$ cat config.mk
export PLATFORM = ihp-sg13g2
export DESIGN_NAME = sd_init_sequencer
export DESIGN_NICKNAME = d
export VERILOG_FILES = /design/src/rtl/sd_init_sequencer.sv
export SDC_FILE = /design/constraint.sdc
export NUM_CORES = 1
export LEC_CHECK = 0
export ABC_AREA = 1
export BUFFER_PORTS_ARGS = -buffer_cell sg13g2_buf_4
export CAP_MARGIN = 15
export CORE_MARGIN = 24
export CORE_UTILIZATION = 50
export CTS_BUF_LIST = sg13g2_buf_4 sg13g2_buf_8
export DETAILED_ROUTE_END_ITERATION = 10
export PLACE_DENSITY = 0.76
export SKIP_CTS_REPAIR_TIMING = 1
export SLEW_MARGIN = 20
export SYNTH_ARGS = -nofsm -noshare
export SYNTH_HDL_FRONTEND = slang
export SYNTH_SLANG_ARGS = --single-unit
$ cat constraint.sdc
create_clock -name clk -period 1.6 [get_ports clk]
set_input_delay 0.32 -clock clk [delete_from_list [all_inputs] [get_ports clk]]
set_output_delay 0.32 -clock clk [all_outputs]
set_load 0.05 [all_outputs]
$ cat src/rtl/sd_init_sequencer.sv
// SPI-mode SD card power-up sequencer: CMD0 -> CMD8 -> (CMD55+ACMD41)* [-> CMD58] over a start/done
// handshake to the command engine. Define SD_INIT_CMD58_EN to read the OCR (CCS) on v2 cards.
module sd_init_sequencer #(
  parameter int NRESP_W          = 6,
  parameter int POWERUP_CYCLES   = 1024,
  parameter int CMD0_RETRIES     = 8,
  parameter int ACMD41_RETRIES   = 255,
  parameter int RETRY_GAP_CYCLES = 64
) (
  input  logic               clk,
  input  logic               rst_n,
  input  logic               init_start,
  output logic               cmd_start,
  output logic [5:0]         cmd_index,
  output logic [31:0]        cmd_arg,
  output logic [6:0]         cmd_crc,
  output logic [NRESP_W-1:0] cmd_nresp,
  input  logic               cmd_done,
  input  logic [39:0]        cmd_resp,
  output logic               busy,
  output logic               ready,
  output logic               error,
  output logic [2:0]         err_code,
  output logic               sd_v2,
  output logic               ccs
);

  localparam int DLY_MAX = (POWERUP_CYCLES > RETRY_GAP_CYCLES) ? POWERUP_CYCLES : RETRY_GAP_CYCLES;
  localparam int RTY_MAX = (CMD0_RETRIES > ACMD41_RETRIES) ? CMD0_RETRIES : ACMD41_RETRIES;
  localparam int CW      = $clog2(DLY_MAX + 1);
  localparam int AW      = $clog2(RTY_MAX + 1);

  typedef enum logic [2:0] {
    S_IDLE, S_PWRUP, S_ISSUE, S_WAIT, S_GAP, S_READY, S_ERROR
  } state_t;

  typedef enum logic [2:0] {C0, C8, C55, A41, C58} cmd_t;

  state_t        state, state_n;
  cmd_t          cur_cmd, cur_cmd_n;
  logic [CW-1:0] cnt, cnt_n;
  logic [AW-1:0] attempt, attempt_n, attempt_inc;
  logic          sd_v2_n;
  logic [2:0]    err_code_n;
  logic [7:0]    r1;
  logic          unused_resp;

  assign r1          = cmd_resp[39:32];
  assign attempt_inc = attempt + AW'(1);
  assign unused_resp = ^cmd_resp[31:12];

  assign busy  = (state == S_PWRUP) || (state == S_ISSUE) || (state == S_WAIT) || (state == S_GAP);
  assign ready = (state == S_READY);
  assign error = (state == S_ERROR);

`ifdef SD_INIT_CMD58_EN
  logic ccs_n;
`endif

  always_ff @(posedge clk) begin
    if (!rst_n) begin
      state    <= S_IDLE;
      cur_cmd  <= C0;
      cnt      <= '0;
      attempt  <= '0;
      sd_v2    <= 1'b0;
      err_code <= 3'd0;
    end else begin
      state    <= state_n;
      cur_cmd  <= cur_cmd_n;
      cnt      <= cnt_n;
      attempt  <= attempt_n;
      sd_v2    <= sd_v2_n;
      err_code <= err_code_n;
    end
  end

`ifdef SD_INIT_CMD58_EN
  always_ff @(posedge clk) begin
    if (!rst_n) ccs <= 1'b0;
    else        ccs <= ccs_n;
  end
`else
  assign ccs = 1'b0;
`endif

  // Command frame fields are loaded on entry to ISSUE and held through WAIT.
  always_ff @(posedge clk) begin
    if (!rst_n) begin
      cmd_index <= '0;
      cmd_arg   <= '0;
      cmd_crc   <= '0;
      cmd_nresp <= '0;
    end else if (state_n == S_ISSUE) begin
      case (cur_cmd_n)
        C0: begin
          cmd_index <= 6'd0;  cmd_arg <= 32'h0;     cmd_crc <= 7'h4A; cmd_nresp <= NRESP_W'(0);
        end
        C8: begin
          cmd_index <= 6'd8;  cmd_arg <= 32'h1AA;   cmd_crc <= 7'h43; cmd_nresp <= NRESP_W'(4);
        end
        C55: begin
          cmd_index <= 6'd55; cmd_arg <= 32'h0;     cmd_crc <= 7'h7F; cmd_nresp <= NRESP_W'(0);
        end
        A41: begin
          cmd_index <= 6'd41; cmd_arg <= sd_v2_n ? 32'h4000_0000 : 32'h0;
          cmd_crc   <= 7'h7F; cmd_nresp <= NRESP_W'(0);
        end
        default: begin
          cmd_index <= 6'd58; cmd_arg <= 32'h0;     cmd_crc <= 7'h7F; cmd_nresp <= NRESP_W'(4);
        end
      endcase
    end
  end

  always_comb begin
    state_n    = state;
    cur_cmd_n  = cur_cmd;
    cnt_n      = cnt;
    attempt_n  = attempt;
    sd_v2_n    = sd_v2;
    err_code_n = err_code;
    cmd_start  = 1'b0;
`ifdef SD_INIT_CMD58_EN
    ccs_n      = ccs;
`endif
    case (state)
      S_IDLE, S_READY, S_ERROR: begin
        if (init_start) begin
          state_n    = S_PWRUP;
          cur_cmd_n  = C0;
          cnt_n      = '0;
          attempt_n  = '0;
          sd_v2_n    = 1'b0;
          err_code_n = 3'd0;
`ifdef SD_INIT_CMD58_EN
          ccs_n      = 1'b0;
`endif
        end
      end
      S_PWRUP: begin
        if (cnt == CW'(POWERUP_CYCLES - 1)) begin
          state_n   = S_ISSUE;
          cur_cmd_n = C0;
        end else begin
          cnt_n = cnt + CW'(1);
        end
      end
      S_ISSUE: begin
        cmd_start = 1'b1;
        state_n   = S_WAIT;
      end
      S_WAIT: begin
        if (cmd_done) begin
          // Attempt count spans the whole CMD55/ACMD41 loop; it clears only on phase change.
          case (cur_cmd)
            C0: begin
              if (r1 == 8'h01) begin
                state_n = S_ISSUE; cur_cmd_n = C8; attempt_n = '0;
              end else begin
                attempt_n = attempt_inc;
                if (attempt_inc == AW'(CMD0_RETRIES)) begin
                  state_n = S_ERROR; err_code_n = 3'd1;
                end else begin
                  state_n = S_GAP; cnt_n = '0;
                end
              end
            end
            C8: begin
              if (r1 == 8'h01) begin
                if (cmd_resp[11:0] == 12'h1AA) begin
                  sd_v2_n = 1'b1; state_n = S_ISSUE; cur_cmd_n = C55; attempt_n = '0;
                end else begin
                  state_n = S_ERROR; err_code_n = 3'd3;
                end
              end else if (r1 == 8'h05) begin
                sd_v2_n = 1'b0; state_n = S_ISSUE; cur_cmd_n = C55; attempt_n = '0;
              end else begin
                state_n = S_ERROR; err_code_n = 3'd2;
              end
            end
            C55: begin
              if (r1 == 8'h00 || r1 == 8'h01) begin
                state_n = S_ISSUE; cur_cmd_n = A41;
              end else begin
                state_n = S_ERROR; err_code_n = 3'd4;
              end
            end
            A41: begin
              if (r1 == 8'h00) begin
`ifdef SD_INIT_CMD58_EN
                if (sd_v2) begin
                  state_n = S_ISSUE; cur_cmd_n = C58; attempt_n = '0;
                end else begin
                  state_n = S_READY;
                end
`else
                state_n = S_READY;
`endif
              end else if (r1 == 8'h01) begin
                attempt_n = attempt_inc;
                cur_cmd_n = C55;
                if (attempt_inc == AW'(ACMD41_RETRIES)) begin
                  state_n = S_ERROR; err_code_n = 3'd5;
                end else begin
                  state_n = S_GAP; cnt_n = '0;
                end
              end else begin
                state_n = S_ERROR; err_code_n = 3'd4;
              end
            end
            default: begin
`ifdef SD_INIT_CMD58_EN
              if (r1 == 8'h00) begin
                ccs_n = cmd_resp[30]; state_n = S_READY;
              end else begin
                state_n = S_ERROR; err_code_n = 3'd6;
              end
`else
              state_n = S_ERROR; err_code_n = 3'd4;
`endif
            end
          endcase
        end
      end
      S_GAP: begin
        if (cnt == CW'(RETRY_GAP_CYCLES - 1)) state_n = S_ISSUE;
        else                                  cnt_n   = cnt + CW'(1);
      end
      default: state_n = S_IDLE;
    endcase
  end

endmodule

* Yosys cells after proc, flatten, opt, wreduce, memory -nomap -nowiden
Cells that the tools add are included.
** Storage, ports and cells
- Bits in latches :: 0
- RAM bits :: 0
- Memories kept :: 0
- Input port bits :: 44
- Bits in read-only memories :: 0
- Output and inout port bits :: 60
- Register bits :: 80
** Cells by class
- Shift-type cells :: 0
- Bitwise gates (word level) :: 0
- Multiplexer cells :: 74
- Add/sub/neg operators :: 2
- Multiply operators :: 0
- $lt $le $gt $ge :: 0
- Div/mod/pow operators :: 0
- Reduce and logical (&&, ||, !) cells :: 15
- Eq/ne operators :: 38
** Operators with widths (number)
- $mux 11 :: 9
- $mux 3 :: 33
- $mux 8 :: 8
- $pmux 31 s2 :: 1
- $pmux 11 s4 :: 1
- $pmux 3 s4 :: 3
- $mux 31 :: 1
- $pmux 6 s4 :: 1
- $pmux 8 s3 :: 1
- $pmux 11 s2 :: 1
- $eq 3x2->1 const B :: 7
- $ne 3x3->1 const B :: 7
- $ne 4x4->1 const B :: 5
- $pmux 8 s2 :: 1
- $pmux 3 s5 :: 1
- $eq 12x9->1 const B :: 1
- $pmux 6 s2 :: 1
- $add 11x1->11 const B :: 1
- $eq 11x10->1 const B :: 1
- $eq 11x6->1 const B :: 1
- $reduce_and 11->1 :: 1
- $reduce_and 10->1 :: 1
- $eq 3x1->1 const B :: 3
- $eq 3x3->1 const B :: 3
- other kinds (20) :: 36

* Depth between registers and ports, before layout
Gate-level depths: netlist (run 1).
- Word-level depth :: 9
- Depth in mapped cells :: 15
- Depth with buffers taken out :: 15

* Least setup slack after synthesis (run 1)
OpenSTA, ideal clock, no wires.
- Path type :: input to register
- Start point :: in cmd_resp[36]
- End point :: reg cmd_crc[3]
- Path slack :: 0.133 ns
- Data arrival time :: 1.342 ns
- Setup time :: 0.126 ns
- Cell stages on the path :: 11
- Path buffers :: 1
- Path through :: nor2_1 -> nand3_1 -> nor3_2 -> nand2_1 -> nand3_1 -> nor2b_1 -> nor2b_1 -> nor3_2 -> buf_8 -> nand3_1 -> a21oi_1
** On the way
- Cells in the longest elaborated chain, start to end :: 8
** RTL lines
- start, declared :: RTL line 19 : input logic [39:0] cmd_resp,
- $eq 8x1->1 (tied with other cells)
- $mux 3 (tied with other cells) :: RTL line 200 : end else if (r1 == 8'h01) begin
- $mux 3, on equally long branches :: RTL line 190, 170, 183
- $pmux 3 s4 :: RTL line 156 : case (cur_cmd)
- $mux 3 :: RTL line 154 : if (cmd_done) begin
- $pmux 3 s3 :: RTL line 127 : case (state)
- $eq 3x1->1 / $logic_not 3->1 (equally long branches) :: RTL line 95 : case (cur_cmd_n)
- $pmux 6 s2 :: RTL line 95
- end signal, assigned :: RTL line 97 : cmd_index <= 6'd0; cmd_arg <= 32'h0; cmd_crc <= 7'h4A; cmd_nresp <= NRESP_W'(0);
- end signal, assigned :: RTL line 100 : cmd_index <= 6'd8; cmd_arg <= 32'h1AA; cmd_crc <= 7'h43; cmd_nresp <= NRESP_W'(4);
- end signal, assigned :: RTL line 103 : cmd_index <= 6'd55; cmd_arg <= 32'h0; cmd_crc <= 7'h7F; cmd_nresp <= NRESP_W'(0);
- end, declared :: RTL line 16 : output logic [6:0] cmd_crc,
Several ways; a longest one is shown, not always the timed one.
A chain may end at the register's enable or synchronous reset.

* Final worst setup path (run 1)
- Start point :: reg attempt[2]
- End point :: reg cnt[5]
** On the way
- Cells in the longest elaborated chain, start to end :: 4
** RTL lines
- start, declared :: RTL line 42 : logic [AW-1:0] attempt, attempt_n, attempt_inc;
- start signal, assigned :: RTL line 72 : attempt <= attempt_n;
- $add 8x1->8 (*) :: RTL line 49 : assign attempt_inc = attempt + AW'(1);
- $eq 8x8->1 / $eq 8x4->1 (equally long branches) :: RTL line 203, 162
- $ne 3x3->1 (no line)
- $reduce_and 11->1 (no line) (*)
- end signal, assigned :: RTL line 71 : cnt <= cnt_n;
- end, declared :: RTL line 41 : logic [CW-1:0] cnt, cnt_n;
Every way passes the cells marked *; elsewhere a longest branch is shown, timed or not.

==> impl_summary.log, run 1 <==
INFO  metric clk_pin_slew = 0.04 ns
INFO  metric worstPathRequired = 1.69 ns
INFO  metric drv_fanout = 0
INFO  metric synthesis.yosys.warnings = 1
INFO  metric timing.max_cap.violations = 0
INFO  metric power.switching_fraction = 20.49%
INFO  metric synth_seq_cells = 40
INFO  metric synth_largest_area_cell = dfrbpq_1
INFO  metric nNetsFinal = 602
INFO  metric transition_at_the_pin_with_the_smallest_max_transition_slack = 0.2170 ns
INFO  metric setup.worst_path.end = cnt[5]$_SDFFE_PN0P_
INFO  metric dr_total_vias = 2793
INFO  metric pwr-share-clk = 20.6%
INFO  metric timing_hold_violations_final = 0
INFO  metric routed_wire_length_per_instance = 19.59 µm
INFO  metric grt_use_total = 6.773%
INFO  metric static_leakage_power = 209.9 nW
INFO  metric drt.antenna.violating_nets = 0
INFO  metric worst-endpoint-arrival = 1.64 ns
INFO  metric synth.lib_cells_used.distinct = 30
INFO  metric r2r_end = cnt[5]$_SDFFE_PN0P_
INFO  metric report.power.total = 2.094 mW
INFO  metric floorplan.die.width = 148.4 µm
INFO  metric r2r_setup_slack = 0.04 ns
INFO  metric grt_antenna_before_repair = 0
INFO  metric post_synth_instance_area = 0.005039 mm²
INFO  metric final.period_utilization = 97.29%
INFO  metric drt_drc_violations_left = 0
INFO  metric final-max-slew-violation-count = 0
INFO  metric drt-pass1-iter-count = 4
INFO  metric cts_made_buffers = 9
INFO  metric max-clock-path-buffers = 2
INFO  metric fill_cells = 504
INFO  metric finalSetupViolations = 0
INFO  metric cts_max_level = 3
INFO  metric sequentialPowerShare = 65.6%
INFO  metric post_synth_inst_count = 414
INFO  metric fin_worst_skew = 0.005422 ns
INFO  metric floorplan.rows = 25
INFO  metric clock-root-buffer = buf_4
INFO  metric worstReg2RegStart = attempt[2]$_SDFFE_PN0P_
INFO  metric status = finished clean
INFO  metric ys_seq_area_share = 38.89%
INFO  metric gpl.final_weighted_congestion = 0.4910
INFO  metric drt_iter0_markers = 181
INFO  metric worstPathMaxFanout = 5
INFO  metric worstSetupStartpointType = flip-flop
INFO  metric power.internal = 1.665 mW
INFO  metric grt_first_pass_wirelength = 16.79 mm
INFO  metric synth_top_area_share = 38.89%
INFO  metric first_global_vias = 2736
INFO  metric io-pin-count = 104
INFO  metric final_layout_size_suffix_gt1_share = 20.50%
INFO  metric worst_r2r_path_depth = 14
INFO  metric worst_setup_path_startpoint = attempt[2]$_SDFFE_PN0P_
INFO  metric synthMostInstantiatedCell = nand2_1
INFO  metric power.density = 316.8 mW/mm²
INFO  metric num_antenna_cells = 0
INFO  metric detail_route.vias_per_cell = 5.023
INFO  metric grt_remaining_overflow = 0
INFO  metric routed_wirelength = 10.89 mm
INFO  metric net-switching-power = 0.4291 mW
INFO  metric setup.worst_path.class = flip-flop to flip-flop
INFO  metric synthFlopType = dfrbpq_1
INFO  metric io_buffers = 51
INFO  metric power_frac_comb = 13.7%
INFO  metric clock_tree_from_tritoncts = done
INFO  metric detailedPlacementHpwl = 8.988 mm
INFO  metric syn_to_final_growth = 31.18%
INFO  metric floorplan.initialDensity = 53.15%
INFO  metric rsz0062_at_grt = yes
INFO  metric core_area = 0.009480 mm²
INFO  metric clkSinkCount = 40
INFO  metric shortest_period_the_worst_path_allows = 1.557 ns
INFO  metric tapCellCount = 0
INFO  metric yosys-top-cells-count = 68 x nand2_1, 55 x nor2_1, 45 x inv_1
INFO  metric die_h = 148.4 µm
INFO  metric die_area = 0.02202 mm²
INFO  metric slew_headroom = 91.34%
INFO  metric utilization = 69.72%
INFO  metric hold_path.class = primary input to flip-flop
INFO  metric synth.area.top_cells = dfrbpq_1 39%, nand2_1 9.8%, nor2_1 7.9%, a21oi_1 7.4%, buf_1 6.2%
INFO  metric setup.worst_path.end_class = flip-flop
INFO  metric ir_worst_vdd = 3.422 mV
INFO  metric fmax = 642.4 MHz
INFO  metric synthesis.area_per_instance = 12.17 µm²
INFO  metric worst_skew_pair.late_latency = 0.23 ns
INFO  metric grt_max_degree = 9
-- kinds of logic after synthesis --
| logic type | after synthesis | share of synthesized area (%) |
|---|---|---|
| compound gates | 64 | 12.24 |
| xor+xnor | 4 | 1.152 |
| buf+inv | 94 | 12.89 |
| flops | 40 | 38.89 |
| other cells | 2 | 0.2881 |
| simple gates | 210 | 34.53 |
-- critical path: stages (launching register included) --
cell	delay [ns]
dfrbpq_2	0.19
nand3_1	0.08
buf_4	0.10
nor2_2	0.09
nand3_1	0.11
nand2_1	0.07
nand2_2	0.06
nand3_1	0.06
buf_1	0.07
a21o_1	0.13
nand2_2	0.13
buf_8	0.11
inv_1	0.04
a21oi_1	0.07
nor3_1	0.10
-- final cells by class --
cell class | instances | area (µm²) | share of cell area, %
clock buffers | 9 | 130.6 | 1.976
flip-flops and latches | 40 | 1967 | 29.76
multi-input cells | 278 | 2495 | 37.74
tie cells | 72 | 522.5 | 7.906
inverters | 48 | 270.3 | 4.090
repair buffers | 109 | 1225 | 18.53
-- layer usage --
layer | wire length (µm) | vias to the layer above | global-route usage (%)
Metal1 | - | 1550 | -
Metal2 | 6628 | 1196 | 18.77
Metal3 | 4032 | 47 | 9.442
Metal4 | 229 | 0 | 0
Metal5 | 0 | - | 0
-- placed cells by master, fill, tap and decap left out, types with 3 or more instances in the layout --
master | netlist | final
buf_1 | 43 | 45
tielo | 1 | 32
nor2b_1 | 9 | 6
tiehi | 1 | 40
buf_4 | 0 | 62
nor3_1 | 20 | 17
nor2_2 | 3 | 8
buf_2 | 0 | 9
nor2b_2 | 1 | 4
dfrbpq_2 | 0 | 4
a21oi_1 | 41 | 39
xor2_1 | 3 | 3
and2_1 | 3 | 3
o21ai_1 | 14 | 14
nor3_2 | 3 | 6
dfrbpq_1 | 40 | 36
nor2_1 | 55 | 50
nand4_1 | 3 | 3
nand2_1 | 68 | 63
nand2_2 | 7 | 12
nand3_1 | 32 | 32
a21o_1 | 3 | 3
inv_1 | 45 | 45
a21oi_2 | 2 | 4
-- state kept, by name (all words and copies together), names as in the netlist --
signal     cells
cnt           11
attempt        8
cmd_index      5
cmd_crc        3
cur_cmd        3
err_code       3
state          3
cmd_arg        2
cmd_nresp      1
sd_v2          1
-- per-stage QoR --
| step | TNS, ns | worst slack [ns] | hold WS (ns) | std cells | instance area (µm²) |
|---|---|---|---|---|---|
| floorplan | 0 | 0.1328 | 0.2644 | 484 | 5547 |
| global placement | -0.3512 | -0.04127 | 0.2840 | 531 | 6218 |
| detailed placement | -1.095 | -0.09264 | 0.2840 | 531 | 6218 |
| CTS | 0 | 0.04397 | 0.2712 | 540 | 6349 |
| global route | -0.3467 | -0.06641 | 0.2605 | 556 | 6610 |
| finish | 0 | 0.04344 | 0.2823 | 556 | 6610 |
-- power groups by stage --
stage | logic, mW | clock network (mW) | registers [mW]
CTS | 0.260 | 0.452 | 1.37
detailed placement | 0.259 | 0 | 1.39
global placement | 0.254 | 0 | 1.39
floorplan | 0.197 | 0 | 1.40
global route | 0.314 | 0.500 | 1.37
finish | 0.288 | 0.432 | 1.37
-- worst min-delay path by stage --
stage	from	endpoint	slack, ns	cells after the start
global route	rst_n	cmd_arg[8]$_SDFFE_PN0P_	0.26	3
finish	rst_n	attempt[0]$_SDFFE_PN0P_	0.28	3
floorplan	cnt[5]$_SDFFE_PN0P_	cnt[5]$_SDFFE_PN0P_	0.26	2
detailed placement	cnt[5]$_SDFFE_PN0P_	cnt[5]$_SDFFE_PN0P_	0.28	2
CTS	rst_n	state[0]$_SDFF_PN0_	0.27	2
global placement	err_code[1]$_SDFFE_PN0P_	err_code[1]$_SDFFE_PN0P_	0.28	2
No activity file was read; power rests on OpenSTA's default activity.
==> run 2, diff against run 1 <==
CORE_ASPECT_RATIO = 0.6   (was not set)
==> run 2 against run 1 <==
Against the previous run:
- the flow now finishes with violations (negative setup slack)
- clock skew grew 0.0042 ns
- sequential power barely moved
- clock power about the same
- final cell count increased by 2.7%
- non-clock buffer count rose by 15
- maximum frequency fell by 3.3%
- setup slack worse by 0.054 ns
- power is 0.88% higher
- highest routed layer unchanged
==> impl_summary.log, run 2 (same netlist as run 1, synthesis figures left out) <==
INFO  metric fmax = 621.0 MHz (was 642.4 MHz)
INFO  metric worstPathMaxFanout = 7 (was 5)
INFO  metric drt_iter0_markers = 146 (was 181)
INFO  metric hold_path_depth = 3 (unchanged)
INFO  metric floorplan.initialDensity = 54.33% (was 53.15%)
INFO  metric most_frequent_cells_in_the_layout = 63 x buf_4, 60 x buf_1, 59 x nand2_1 (was 63 x nand2_1, 62 x buf_4, 50 x nor2_1)
INFO  metric timing.max_cap.violations = 0 (unchanged)
INFO  metric rsz0062_at_grt = yes (unchanged)
INFO  metric drt-pass1-iter-count = 4 (unchanged)
INFO  metric cts_max_level = 3 (unchanged)
INFO  metric grt_first_pass_wirelength = 17.75 mm (was 16.79 mm)
INFO  metric grt_remaining_overflow = 0 (unchanged)
INFO  metric setup.worst_path.end = cmd_arg[30]$_SDFFE_PN0P_ (was cnt[5]$_SDFFE_PN0P_)
INFO  metric number_of_flip_flops_under_the_largest_register_name = 11 (unchanged)
INFO  metric io-pin-count = 104 (unchanged)
INFO  metric tapCellCount = 0 (unchanged)
INFO  metric grt_antenna_before_repair = 0 (unchanged)
INFO  metric num_antenna_cells = 0 (unchanged)
INFO  metric worstReg2RegStart = state[2]$_SDFF_PN0_ (was attempt[2]$_SDFFE_PN0P_)
INFO  metric slew_headroom = 91.79% (was 91.34%)
INFO  metric area_after_detailed_placement = 0.006289 mm² (was 0.006218 mm²)
INFO  metric sequentialPowerShare = 65.2% (was 65.6%)
INFO  metric hold_path.class = primary input to flip-flop (unchanged)
INFO  metric clock-root-buffer = buf_4 (unchanged)
INFO  metric die_area = 0.02233 mm² (was 0.02202 mm²)
INFO  metric drt_drc_violations_left = 0 (unchanged)
INFO  metric net-switching-power = 0.4409 mW (was 0.4291 mW)
INFO  metric floorplan.die.width = 177.6 µm (was 148.4 µm)
INFO  metric status = complete, but fails checks (was finished clean)
INFO  metric routed_wire_length_per_instance = 21.12 µm (was 19.59 µm)
INFO  metric power_frac_comb = 14.3% (was 13.7%)
INFO  metric cpMostUsedCell = nand3_1 (unchanged)
INFO  metric layout.cells.most_common = buf_4 (was nand2_1)
INFO  metric final_layout_size_suffix_gt1_share = 21.02% (was 20.50%)
INFO  metric worst-endpoint-arrival = 1.70 ns (was 1.64 ns)
INFO  metric max-clock-path-buffers = 2 (unchanged)
INFO  metric clock_tree_from_tritoncts = done (unchanged)
INFO  metric io_buffers = 51 (unchanged)
INFO  metric r2r_setup_slack = -0.01 ns (was 0.04 ns)
INFO  metric worst_skew_pair.late_latency = 0.23 ns (about the same)
INFO  metric finalSetupViolations = 2 (was 0)
INFO  metric final.setup.tns = -0.01317 ns (was 0 ns)
INFO  metric clkSinkCount = 40 (unchanged)
INFO  metric routed_wirelength = 12.06 mm (was 10.89 mm)
INFO  metric drv_fanout = 0 (unchanged)
INFO  metric worst_hold_slack = 0.2930 ns (was 0.2823 ns)
INFO  metric die_h = 125.8 µm (was 148.4 µm)
INFO  metric pwr-share-clk = 20.5% (was 20.6%)
INFO  metric worst_r2r_path_depth = 11 (was 14)
INFO  metric transition_at_the_pin_with_the_smallest_max_transition_slack = 0.2059 ns (was 0.2170 ns)
INFO  metric worstPathCellList = inv_1, nand3_1, nand3_1, buf_1, o21ai_1, nand4_1, nor3_2, buf_8, buf_8, nand3_1, a21oi_1 (was nand3_1, buf_4, nor2_2, nand3_1, nand2_1, nand2_2, nand3_1, buf_1, a21o_1, nand2_2, buf_8, inv_1, a21oi_1, nor3_1)
INFO  metric worst_setup_path_startpoint = state[2]$_SDFF_PN0_ (was attempt[2]$_SDFFE_PN0P_)
INFO  metric syn_to_final_growth = 34.17% (was 31.18%)
INFO  metric first_global_vias = 2925 (was 2736)
INFO  metric power.density = 312.5 mW/mm² (was 316.8 mW/mm²)
INFO  metric largestRegisters = cnt (11), attempt (8), cmd_index (5) (unchanged)
INFO  metric shortest_period_the_worst_path_allows = 1.610 ns (was 1.557 ns)
INFO  metric drt.antenna.violating_nets = 0 (unchanged)
INFO  metric cts_made_buffers = 9 (unchanged)
INFO  metric static_leakage_power = 189.7 nW (was 209.9 nW)
INFO  metric power.internal = 1.672 mW (was 1.665 mW)
INFO  metric post-route-cell-area = 0.006760 mm² (was 0.006610 mm²)
INFO  metric finalWorstSetupSlack = -0.01036 ns (was 0.04344 ns)
INFO  metric violations = negative setup slack
INFO  metric setup.worst_path.class = flip-flop to flip-flop (unchanged)
INFO  metric floorplan.rows = 19 (was 25)
INFO  metric fin_worst_skew = 0.009596 ns (was 0.005422 ns)
INFO  metric grt_max_degree = 9 (unchanged)
INFO  metric cp_slowest_stage_delay = 0.23 ns (was 0.19 ns)
INFO  metric setup.worst_path.end_class = flip-flop (unchanged)
INFO  metric clk_pin_slew = 0.04 ns (about the same)
INFO  metric worstPathRequired = 1.69 ns (about the same)
INFO  metric ir_worst_vdd = 8.993 mV (was 3.422 mV)
INFO  metric gpl.final_weighted_congestion = 0.5406 (was 0.4910)
INFO  metric worstSetupStartpointType = flip-flop (unchanged)
INFO  metric core_area = 0.009273 mm² (was 0.009480 mm²)
INFO  metric nNetsFinal = 617 (was 602)
INFO  metric detailedPlace.worstSlack = -0.1234 ns (was -0.09264 ns)
INFO  metric crit_path_top_delay_cell = dfrbpq_2 (unchanged)
INFO  metric timing_hold_violations_final = 0 (unchanged)
INFO  metric final-max-slew-violation-count = 0 (unchanged)
INFO  metric power.switching_fraction = 20.87% (was 20.49%)
INFO  metric dr_total_vias = 2963 (was 2793)
INFO  metric top_register = cnt (unchanged)
INFO  metric detailedPlacementHpwl = 9.622 mm (was 8.988 mm)
INFO  metric detail_route.vias_per_cell = 5.189 (was 5.023)
INFO  metric final.period_utilization = 100.6% (was 97.29%)
INFO  metric grt_use_total = 6.950% (was 6.773%)
INFO  metric fill_cells = 469 (was 504)
INFO  metric r2r_end = cmd_arg[30]$_SDFFE_PN0P_ (was cnt[5]$_SDFFE_PN0P_)
run 2: cell types whose count changed in the layout (fill, tap and decap cells not counted), sizes merged:
cell,before,now
buf,118,133
run 2: critical path: cells and delay by family, from the launching register on:
family                 cells  cell delay [ns]
and+or+nand+nor            5             0.68
AOI/OAI and AO/OA          2             0.15
DFF                        1             0.23
buffers and inverters      4             0.41
run 2: power by group through the flow:
stage / clock network (mW) / logic (mW) / registers [mW]
final: 0.434 / 0.302 / 1.38
after global routing: 0.484 / 0.327 / 1.38
after CTS: 0.448 / 0.277 / 1.37
after detailed placement: 0 / 0.276 / 1.39
after global placement: 0 / 0.271 / 1.39
after floorplan: 0 / 0.197 / 1.40
run 2: worst min path at each step:
stage | to | startpoint | slack, ns
5_1_grt | err_code[1]$_SDFFE_PN0P_ | rst_n | 0.28
4_1_cts | err_code[1]$_SDFFE_PN0P_ | rst_n | 0.28
2_1_floorplan | cnt[5]$_SDFFE_PN0P_ | cnt[5]$_SDFFE_PN0P_ | 0.26
3_3_place_gp | err_code[1]$_SDFFE_PN0P_ | err_code[1]$_SDFFE_PN0P_ | 0.28
3_5_place_dp | cnt[5]$_SDFFE_PN0P_ | cnt[5]$_SDFFE_PN0P_ | 0.28
6_report | err_code[1]$_SDFFE_PN0P_ | rst_n | 0.29
run 2: routing by layer:
| layer | GRT usage (%) | vias to the layer above | wire length, µm |
|---|---|---|---|
| Metal5 | 0 | - | 0 |
| Metal4 | 0 | 0 | 416 |
| Metal3 | 12.11 | 76 | 5488 |
| Metal2 | 16.10 | 1312 | 6154 |
| Metal1 | - | 1575 | - |
run 2: final cells by class:
type | count | area, µm² | area share (%)
clock buffers | 9 | 130.6 | 1.932
tie cells | 72 | 522.5 | 7.729
multi-input cells | 278 | 2513 | 37.17
repair buffers | 124 | 1354 | 20.02
flip-flops and latches | 40 | 1969 | 29.12
inverters | 48 | 272.2 | 4.026
run 2: stage by stage:
stage	power, mW	util [%]	std cells
2_1_floorplan	1.594	-	484
3_3_place_gp	1.661	67.81	534
3_5_place_dp	1.667	67.81	534
4_1_cts	2.099	69.22	543
5_1_grt	2.187	72.90	571
6_report	2.113	72.90	571
